File: src/rtl/usr_pkg.sv
// Shared operation codes for the universal shift register.
// The mode field is 3 bits wide, and all eight codes are legal operations.
package usr_pkg;
  localparam logic [2:0] MODE_HOLD = 3'b000;
  localparam logic [2:0] MODE_LOAD = 3'b001;
  localparam logic [2:0] MODE_SHL  = 3'b010;
  localparam logic [2:0] MODE_SHR  = 3'b011;
  localparam logic [2:0] MODE_ROL  = 3'b100;
  localparam logic [2:0] MODE_ROR  = 3'b101;
  localparam logic [2:0] MODE_CLR  = 3'b110;
  localparam logic [2:0] MODE_INC  = 3'b111;
endpackage

File: src/rtl/universal_shift_reg_if.sv
// Control and data bundle for universal_shift_reg.
// There is no handshake: en qualifies each rising edge, and the outputs are valid every cycle.
interface universal_shift_reg_if #(parameter int WIDTH = 8);
  logic             en;
  logic [2:0]       mode;
  logic [WIDTH-1:0] d;
  logic             sin_r;
  logic             sin_l;
  logic [WIDTH-1:0] q;
  logic [WIDTH-1:0] q_bar;
  logic             sout_l;
  logic             sout_r;
  logic             wrap;

  modport master (
    output en, mode, d, sin_r, sin_l,
    input  q, q_bar, sout_l, sout_r, wrap
  );

  modport slave (
    input  en, mode, d, sin_r, sin_l,
    output q, q_bar, sout_l, sout_r, wrap
  );
endinterface

File: src/rtl/usr_dff_cell.sv
// Single storage bit with an asynchronous active-low reset to RST_BIT.
// The complement output is derived from the stored bit, so it cannot be out of step with q.
module usr_dff_cell #(
  parameter logic RST_BIT = 1'b0
) (
  input  logic clk,
  input  logic rst,
  input  logic nxt,
  output logic q,
  output logic q_bar
);
  logic r_q;

  always_ff @(posedge clk or negedge rst) begin
    if (!rst) r_q <= RST_BIT;
    else      r_q <= nxt;
  end

  assign q     = r_q;
  assign q_bar = ~r_q;
endmodule

File: src/rtl/universal_shift_reg.sv
// Multi-mode register supporting hold, load, shift, rotate, clear and increment,
// built from WIDTH storage cells plus a registered increment-wrap flag.
module universal_shift_reg
  import usr_pkg::*;
#(
  parameter int               WIDTH     = 8,
  parameter logic [WIDTH-1:0] RESET_VAL = '0
) (
  input  logic                 clk,
  input  logic                 rst,
  universal_shift_reg_if.slave bus
);
  logic [WIDTH-1:0] w_q;
  logic [WIDTH-1:0] w_q_bar;
  logic [WIDTH-1:0] w_nxt;
  logic             w_wrap_nxt;
  logic             r_wrap;
  logic [WIDTH-1:0] w_one;

  assign w_one = {{(WIDTH-1){1'b0}}, 1'b1};

  always_comb begin
    w_nxt      = w_q;
    w_wrap_nxt = 1'b0;
    if (bus.en) begin
      case (bus.mode)
        MODE_HOLD: w_nxt = w_q;
        MODE_LOAD: w_nxt = bus.d;
        MODE_SHL:  w_nxt = {w_q[WIDTH-2:0], bus.sin_r};
        MODE_SHR:  w_nxt = {bus.sin_l, w_q[WIDTH-1:1]};
        MODE_ROL:  w_nxt = {w_q[WIDTH-2:0], w_q[WIDTH-1]};
        MODE_ROR:  w_nxt = {w_q[0], w_q[WIDTH-1:1]};
        MODE_CLR:  w_nxt = '0;
        MODE_INC: begin
          w_nxt      = w_q + w_one;
          w_wrap_nxt = &w_q;
        end
        default:   w_nxt = w_q;
      endcase
    end
  end

  for (genvar i = 0; i < WIDTH; i++) begin : g_cell
    usr_dff_cell #(.RST_BIT(RESET_VAL[i])) u_cell (
      .clk   (clk),
      .rst   (rst),
      .nxt   (w_nxt[i]),
      .q     (w_q[i]),
      .q_bar (w_q_bar[i])
    );
  end

  // wrap is high only for the cycle that follows an all-ones increment.
  always_ff @(posedge clk or negedge rst) begin
    if (!rst) r_wrap <= 1'b0;
    else      r_wrap <= w_wrap_nxt;
  end

  assign bus.q      = w_q;
  assign bus.q_bar  = w_q_bar;
  assign bus.sout_l = w_q[WIDTH-1];
  assign bus.sout_r = w_q[0];
  assign bus.wrap   = r_wrap;
endmodule

File: src/flat_wrapper.sv
// flat-port wrapper written by rule: the top's interface ports become plain ports
module universal_shift_reg_flat import usr_pkg::*;
#(
  parameter int               WIDTH     = 8,
  parameter logic [WIDTH-1:0] RESET_VAL = '0
)
  (clk, rst, bus_en, bus_mode, bus_d, bus_sin_r, bus_sin_l, bus_q, bus_q_bar, bus_sout_l, bus_sout_r, bus_wrap);
  universal_shift_reg_if #(.WIDTH(WIDTH)) bus_i ();
  input  logic clk;
  input  logic rst;
  input wire logic [$bits(bus_i.en)-1:0] bus_en;
  input wire logic [$bits(bus_i.mode)-1:0] bus_mode;
  input wire logic [$bits(bus_i.d)-1:0] bus_d;
  input wire logic [$bits(bus_i.sin_r)-1:0] bus_sin_r;
  input wire logic [$bits(bus_i.sin_l)-1:0] bus_sin_l;
  output wire logic [$bits(bus_i.q)-1:0] bus_q;
  output wire logic [$bits(bus_i.q_bar)-1:0] bus_q_bar;
  output wire logic [$bits(bus_i.sout_l)-1:0] bus_sout_l;
  output wire logic [$bits(bus_i.sout_r)-1:0] bus_sout_r;
  output wire logic [$bits(bus_i.wrap)-1:0] bus_wrap;
  assign bus_i.en = bus_en;
  assign bus_i.mode = bus_mode;
  assign bus_i.d = bus_d;
  assign bus_i.sin_r = bus_sin_r;
  assign bus_i.sin_l = bus_sin_l;
  assign bus_q = bus_i.q;
  assign bus_q_bar = bus_i.q_bar;
  assign bus_sout_l = bus_i.sout_l;
  assign bus_sout_r = bus_i.sout_r;
  assign bus_wrap = bus_i.wrap;
  universal_shift_reg #(.WIDTH(WIDTH), .RESET_VAL(RESET_VAL)) u_core (.clk(clk), .rst(rst), .bus(bus_i));
endmodule
File: config.mk
export PLATFORM = ihp-sg13g2
export DESIGN_NAME = universal_shift_reg_flat
export DESIGN_NICKNAME = d
export VERILOG_FILES = /design/src/rtl/usr_pkg.sv /design/src/rtl/universal_shift_reg_if.sv /design/src/rtl/usr_dff_cell.sv /design/src/rtl/universal_shift_reg.sv /design/src/flat_wrapper.sv
export SDC_FILE = /design/constraint.sdc
export NUM_CORES = 1
export LEC_CHECK = 0
export ABC_AREA = 1
export BUFFER_PORTS_ARGS = -buffer_cell sg13g2_buf_2
export CELL_PAD_IN_SITES_DETAIL_PLACEMENT = 1
export CELL_PAD_IN_SITES_GLOBAL_PLACEMENT = 2
export CORE_AREA = 18 18 83 93
export CTS_BUF_LIST = sg13g2_buf_8
export CTS_CLUSTER_DIAMETER = 150
export DETAILED_ROUTE_END_ITERATION = 10
export DIE_AREA = 0 0 101 111
export GPL_ROUTABILITY_DRIVEN = 0
export PLACE_DENSITY = 0.89
export SLEW_MARGIN = 0
export SYNTH_ARGS = -nofsm -noshare
export SYNTH_HDL_FRONTEND = slang
export SYNTH_SLANG_ARGS = --single-unit
export TNS_END_PERCENT = 1
File: constraint.sdc
create_clock -name clk -period 2.4 [get_ports clk]
set_input_delay 0.48 -clock clk [delete_from_list [all_inputs] [get_ports clk]]
set_output_delay 0.48 -clock clk [all_outputs]
set_load 0.01 [all_outputs]
==> results.cfg, run 1 <==
[synth]
synth_top_cell_area_share_pct = 32.84
syn_nets = 135
ys_types = 20
ys_top_cells_by_area = dfrbpq_1, nand3_1, nand2_1
ys_ff_latch = 9
syn_avg_cell_area_um2 = 11.28
synth_cells = 119
yosysWarnings = 1
seq_area_frac_synth_pct = 32.84
synth_top_area_cell = dfrbpq_1
post_synth_instance_area_um2 = 1343

[power_and_ir_drop]
p_leak_nw = 176.3
switching_power_mw = 0.1462
switching_share_pct = 27.43
p_int_mw = 0.3866
p_seq_share_pct = 47.9
peakVddDrop_mv = 1.298
p_clk_share_pct = 25.9
power.density_nw_per_um2 = 329.7
power_frac_comb_pct = 26.2

[cells_and_area]
fin_util_pct = 35.00
n_antenna_cell = 0
final_common_cell = buf_2
drive_above_1_share_pct = 28.17
areaGrowthSynthToFinish_pct = 20.41
final_cell_mix = buf_2, nand2_1, nand3_1, inv_1, dfrbpq_1
layout.nets = 159
multi_input_area_um2 = 694.9
seq_area_um2 = 440.9
fillers = 380

[sta]
fin_skew_ns = 0.003842
drv_fanout = 0
rsz0062_at_grt = no
min_period_over_period_pct = 58.92
setup_viol = 0
fmax_mhz = 707.2
fin_tns_setup_ns = 0
finalHoldViolations = 0
relSlewSlack_pct = 87.54
tightestPinTransition_ns = 0.3125
postLayoutSetupSlackWorst_ns = 0.9859
slew_violations = 0
min_period_ns = 1.414

[die]
row_count = 19
die_area_um2 = 11210
core_um2 = 4619
die_w_um = 101
tap_cells = 0
die_height_um = 111
start_util_pct = 29.07
num_io_pins = 35

[run_status]
status = finished clean

[drt]
dr.pass1.iters = 4
drc_errors = 0
vias = 832
drtAntennaViolNets = 0
avgRoutedWirePerCell_um = 26.36
routed_wl_mm = 3.743
first_iter_violations = 47
viasPerCell = 5.859

[clock_tree]
clk_latency_ns = 0.13
hold_buffers = 0
clockBufferDepth = 2
postCtsSetupRepairBufs = 0
htree_levels = 1
cts_num_sinks = 9
path_clk_slew_ns = 0.02
cts-root-buf = buf_8
cts_buffers = 3
cts_resized = 0
tritoncts = done

[worst_setup_path]
arrival_ns = 1.41
crit_fanout = 8
crit_path_end_kind = flip-flop
crit_chain = buf_2, inv_1, nand3_1, nand2_1, buf_1, inv_1, nand3_1, a21oi_1, a22oi_1
slowest_delay_ns = 0.19
crit_slowest_cell = buf_1
required_ns = 2.40
crit_type = in2reg
crit_path_start_kind = input port

[global_routing]
grt_max_degree = 9
grt_pass1_wl_mm = 5.997
grt_overflow_total = 0
track_usage_pct = 4.869
first_global_vias = 893
antenna_found_initial = 0

[place]
dp_hpwl_mm = 3.041
place_ws_ns = 0.8813
io_buffers = 34

[flow_run]
cap_viol_max_count = 0

[hold_path]
min_path_type = reg2reg
[flip-flops by register name, summed over array words and instances, names as in the netlist]
register,cells
u_core.g_cell.u_cell.q,8
u_core.bus.wrap,1
[stage by stage]
step / cell area [um2] / power [mW] / hold slack, ns / instances
after CTS: 1617 / 0.5373 / 0.3608 / 142
final: 1617 / 0.5330 / 0.3583 / 142
after global routing: 1617 / 0.5610 / 0.3941 / 142
after floorplan: 1343 / 0.3409 / 0.3095 / 119
after global placement: 1540 / 0.3961 / 0.3544 / 138
after detailed placement: 1540 / 0.3990 / 0.3503 / 138
[worst max-delay path, delay by kind of cell]
kind	cells	cell delay, ns
AOI/OAI and AO/OA	2	0.15
buffers and inverters	4	0.49
and+or+nand+nor	3	0.29
[layer usage]
layer	part of all wire [%]	vias up	global-route usage, %	routed length [um]
Metal3	40	13	6.711	1497
Metal4	1.1	4	0	42
Metal2	58	380	13.87	2188
Metal5	0.37	-	0	14
Metal1	-	435	-	-
[cells by family after synthesis]
group / after synthesis / synth area share [%]
AO/OA/AOI/OAI: 18 / 13.50
AND/OR/NAND/NOR: 60 / 38.25
buffers and inverters: 32 / 15.41
flip-flops: 9 / 32.84
[synth_stat cells (all sizes together)]
library cell,count
nand2,22
buf,17
nand3,17
inv,15
dfrbpq,9
a21oi,8
nor2,7
nor3,7
a22oi,5
o21ai,3
nand2b,2
nor2b,2
a21o,1
a221oi,1
and2,1
nand4,1
nor4,1
[power by group through the flow]
stage	Sequential, mW	Combinational [mW]	Clock, mW
floorplan	0.251	0.0896	0
detailed placement	0.257	0.142	0
global route	0.260	0.157	0.144
global placement	0.257	0.140	0
finish	0.255	0.140	0.138
CTS	0.256	0.143	0.138
[layout make-up]
class	count	area share, %
clock buffers	3	4.377
repair buffers	36	19.98
inverters	15	5.051
multi-input cells	78	42.99
clock inverters	1	0.3367
flip-flops and latches	9	27.27
[path summary, 6_finish.rpt]
| kind | startpoint | to | slack [ns] | depth (start not counted) |
|---|---|---|---|---|
| worst max-delay path | bus_mode[2] | u_core.g_cell[5].u_cell.q | 0.99 | 9 |
| worst min-delay path | u_core.g_cell[7].u_cell.q | u_core.g_cell[7].u_cell.q | 0.36 | 2 |
| worst max register to register | u_core.g_cell[2].u_cell.q | u_core.g_cell[7].u_cell.q | 1.32 | 6 |
| worst min register to register | u_core.g_cell[7].u_cell.q | u_core.g_cell[7].u_cell.q | 0.36 | 2 |
| max in group asynchronous | rst | u_core.g_cell[4].u_cell.q | 1.58 | 2 |
| min in group asynchronous | rst | u_core.g_cell[0].u_cell.q | 0.52 | 1 |
Note: power is estimated with default switching activity, not from simulation.
==> inputs of run 2 (changes only) <==
CORE_AREA = 18 18 87 96   (was 18 18 83 93)
DIE_AREA = 0 0 105 114   (was 0 0 101 111)
PLACE_DENSITY = 0.82   (was 0.89)
clock period = 1.32 ns   (was 2.4 ns; I/O delays follow)
==> results.cfg, run 2 (synthesis results as in run 1) <==
[run_status]
status = finished clean

[cells_and_area]
layout.nets = 160
instances_no_fill = 143
n_antenna_cell = 0
fin_util_pct = 31.29
drive_above_1_share_pct = 27.97
areaGrowthSynthToFinish_pct = 20.95
final_cell_mix = buf_2, nand2_1, nand3_1, inv_1, dfrbpq_1
fillers = 417
final_common_cell = buf_2
largest_register_ffs = 8

[sta]
fmax_mhz = 938.2
setup_viol = 0
min_period_ns = 1.066
rsz0062_at_grt = no
tightestPinTransition_ns = 0.3084
fin_tns_setup_ns = 0
finalHoldViolations = 0
relSlewSlack_pct = 87.70
fin_skew_ns = 0.001246
slew_violations = 0
drv_fanout = 0
min_period_over_period_pct = 80.75

[worst_setup_path]
worst_path_most_repeated_cell = nand3_1
crit_path_start_kind = flip-flop
crit_fanout = 6
required_ns = 1.32
arrival_ns = 1.07
reg2reg_depth = 6
crit_type = reg2reg
slowest_delay_ns = 0.24
crit_path_end_kind = flip-flop
crit_chain = nand3_1, nor3_2, nand3_1, nand2_1, nand3_1, a21oi_1
crit_slowest_cell = dfrbpq_1

[clock_tree]
cts_buffers = 3
clk_latency_ns = 0.12
path_clk_slew_ns = 0.03
clockBufferDepth = 2
cts-root-buf = buf_8
tritoncts = done
cts_num_sinks = 9
htree_levels = 1
hold_buffers = 0
cts_resized = 0
postCtsSetupRepairBufs = 0

[die]
die_area_um2 = 11970
die_height_um = 114
num_io_pins = 35
row_count = 20
tap_cells = 0
core_um2 = 5189
die_w_um = 105
start_util_pct = 25.87

[global_routing]
first_global_vias = 892
grt_overflow_total = 0
grt_pass1_wl_mm = 6.026
antenna_found_initial = 0
track_usage_pct = 4.722
grt_max_degree = 9

[drt]
viasPerCell = 5.804
first_iter_violations = 48
drc_errors = 0
routed_wl_mm = 3.738
dr.pass1.iters = 4
avgRoutedWirePerCell_um = 26.14
vias = 830
drtAntennaViolNets = 0

[power_and_ir_drop]
p_leak_nw = 213.2
peakVddDrop_mv = 2.467
power.density_nw_per_um2 = 594.2

[place]
dp_hpwl_mm = 3.124
dp_cells = 139
io_buffers = 34

[hold_path]
min_path_type = in2reg
hold_path_depth = 3

[flow_run]
cap_viol_max_count = 0
-- run 2: cell count changes in the layout (fill, tap and decap cells not counted), sizes merged --
cell,previous run,this run
buf,39,40
-- run 2: area by class of cell --
type / count / area [um2] / area share [%]
Clock inverter: 1 / 5.443 / 0.3352
Clock buffer: 3 / 70.76 / 4.358
Inverter: 15 / 81.65 / 5.028
Sequential cell: 9 / 440.9 / 27.15
Multi-Input combinational cell: 78 / 694.9 / 42.79
Timing Repair Buffer: 37 / 330.2 / 20.34
-- run 2: path summary, 6_finish.rpt --
check                      slack (ns)                         to                       from
min reg2reg                      0.35  u_core.g_cell[7].u_cell.q  u_core.g_cell[7].u_cell.q
max in group asynchronous        0.68  u_core.g_cell[6].u_cell.q                        rst
min in group asynchronous        0.31  u_core.g_cell[0].u_cell.q                        rst
max reg2reg                      0.25  u_core.g_cell[7].u_cell.q  u_core.g_cell[1].u_cell.q
max                              0.25  u_core.g_cell[7].u_cell.q  u_core.g_cell[1].u_cell.q
min                              0.30            u_core.bus.wrap                     bus_en
-- run 2: metal layers --
| metal | global-route usage, % | up-vias | routed length [um] |
|---|---|---|---|
| Metal2 | 13.86 | 385 | 2223 |
| Metal3 | 6.131 | 6 | 1489 |
| Metal5 | 0 | - | 0 |
| Metal1 | - | 439 | - |
| Metal4 | 0 | 0 | 26 |
-- run 2: critical path, delay by kind of cell, from the launching register on --
family / cells / cell delay [ns]
AND/OR/NAND/NOR: 5 / 0.65
flip-flops: 1 / 0.24
AO/OA/AOI/OAI: 1 / 0.07
-- run 2: report_power, final --
part / internal (mW) / total [mW] / switching, mW
clock network: 0.169 / 0.246 / 0.0767
registers: 0.425 / 0.464 / 0.0389
logic: 0.109 / 0.255 / 0.146
total: 0.703 / 0.965 / 0.261
-- run 2: through the flow --
stage | hold slack [ns] | worst slack, ns | cell area, um2 | total power, mW
2_1_floorplan | 0.3095 | 0.3892 | 1343 | 0.6199
3_3_place_gp | 0.3366 | 0.2097 | 1548 | 0.7210
3_5_place_dp | 0.3375 | 0.1634 | 1548 | 0.7277
4_1_cts | 0.2999 | 0.2512 | 1624 | 0.9785
5_1_grt | 0.3068 | 0.1170 | 1624 | 1.023
6_report | 0.3002 | 0.2541 | 1624 | 0.9650
==> inputs of run 3 (changes only) <==
clock period = 1 ns   (was 1.32 ns; I/O delays follow)
==> results.cfg, run 3 (synthesis results as in run 1) <==
[clock_tree]
tritoncts = done
cts_buffers = 3
htree_levels = 1
path_clk_slew_ns = 0.03
cts-root-buf = buf_8
hold_buffers = 0
cts_num_sinks = 9
clk_latency_ns = 0.13
clockBufferDepth = 2

[worst_setup_path]
crit_type = reg2reg
crit_path_start_kind = flip-flop
crit_fanout = 5
crit_path_end_kind = flip-flop
required_ns = 0.99
arrival_ns = 1.02

[drt]
avgRoutedWirePerCell_um = 23.27
first_iter_violations = 32
viasPerCell = 5.491
wl_metal2_mm = 2.161
drc_errors = 0
dr.pass1.iters = 4
routed_wl_mm = 3.840
vias = 906
drtAntennaViolNets = 0
metal4_wirelength_um = 99
dr_wl_metal3_mm = 1.578

[run_status]
violations = setup timing
status = finished with violations

[power_and_ir_drop]
switching_power_mw = 0.3618
p_clk_share_pct = 25.2
p_int_mw = 0.9567
peakVddDrop_mv = 2.523
power_frac_comb_pct = 29.8
power.density_nw_per_um2 = 726.8
p_seq_share_pct = 45.0
power_mw = 1.319
switching_share_pct = 27.43
p_leak_nw = 202.9

[die]
row_count = 20
die_height_um = 114
start_util_pct = 25.87
die_area_um2 = 11970
die_w_um = 105
num_io_pins = 35
tap_cells = 0
core_um2 = 5189

[cells_and_area]
largest_register_ffs = 8
layout.nets = 182
instances_no_fill = 165
drive_above_1_share_pct = 27.27
areaGrowthSynthToFinish_pct = 35.14
final_common_cell = buf_2
n_antenna_cell = 0
final_cell_mix = buf_2, buf_1, nand2_1, nand3_1, inv_1

[sta]
relSlewSlack_pct = 92.98
finalHoldViolations = 0
whs_ns = 0.2380
drv_fanout = 0
min_period_over_period_pct = 102.3
rsz0062_at_grt = yes
slew_violations = 0
min_period_ns = 1.023
fin_tns_setup_ns = -0.02291
tightestPinTransition_ns = 0.1760
fin_skew_ns = 0.0006726
postLayoutSetupSlackWorst_ns = -0.02291
fmax_mhz = 977.6
setup_viol = 1

[hold_path]
min_path_type = in2async

[global_routing]
first_global_vias = 966
grt_pass1_wl_mm = 6.163
grt_max_degree = 9
grt_overflow_total = 0
track_usage_pct = 4.828
antenna_found_initial = 0

[place]
place_ws_ns = -0.06656
dp_cells = 158
io_buffers = 34
dp_hpwl_mm = 3.212

[flow_run]
cap_viol_max_count = 0
-- run 3: cell types whose count changed in the layout (fill, tap and decap cells not counted), sizes merged --
cell / delta
buf: +22
-- run 3: power groups by stage --
stage | combinational, mW | sequential [mW] | clock [mW]
6_report | 0.393 | 0.593 | 0.333
5_1_grt | 0.448 | 0.599 | 0.350
4_1_cts | 0.400 | 0.594 | 0.336
3_5_place_dp | 0.399 | 0.597 | 0
3_3_place_gp | 0.392 | 0.595 | 0
2_1_floorplan | 0.215 | 0.603 | 0
-- run 3: critical path: stages (launching register included) --
cell and delay, ns:
dfrbpq_1 0.18, nand3_1 0.14, nor3_2 0.20, buf_1 0.11, nand2_1 0.06, nand2_1 0.04, nand3_1 0.07, a22oi_1 0.09
-- run 3: timing repair --
item	CTS	global route
gates resized for setup	0	1
setup endpoints to repair	0	5
setup buffers	0	3
-- run 3: path summary, 6_finish.rpt --
kind	start	end	slack [ns]	depth (start not counted)
worst max-delay path	u_core.g_cell[0].u_cell.q	u_core.g_cell[6].u_cell.q	-0.02	7
worst min-delay path	rst	u_core.g_cell[0].u_cell.q	0.24	1
min in group clk	bus_en	u_core.bus.wrap	0.24	3
max in group asynchronous	rst	u_core.g_cell[6].u_cell.q	0.56	2
worst min register to register	u_core.g_cell[7].u_cell.q	u_core.g_cell[7].u_cell.q	0.35	2
worst max register to register	u_core.g_cell[0].u_cell.q	u_core.g_cell[6].u_cell.q	-0.02	7
-- run 3: routing by layer --
layer	share of wire [%]	track usage (%)	vias to the layer above
Metal5	0	0	-
Metal4	2.6	0	0
Metal3	41	6.867	21
Metal2	56	13.35	403
Metal1	-	-	482
-- run 3: area by class of cell --
class,instances,area [um2]
clock buffers,3,70.76
inverters,15,81.65
flip-flops and latches,9,440.9
repair buffers,59,517.1
multi-input cells,78,698.5
clock inverters,1,5.443
fillers,412,3375
-- run 3: per-stage QoR --
step | instance area, um2 | utilization [%]
5_1_grt | 1814 | 34.97
6_report | 1814 | 34.97
3_3_place_gp | 1713 | 33.01
3_5_place_dp | 1713 | 33.01
2_1_floorplan | 1343 | -
4_1_cts | 1789 | 34.48
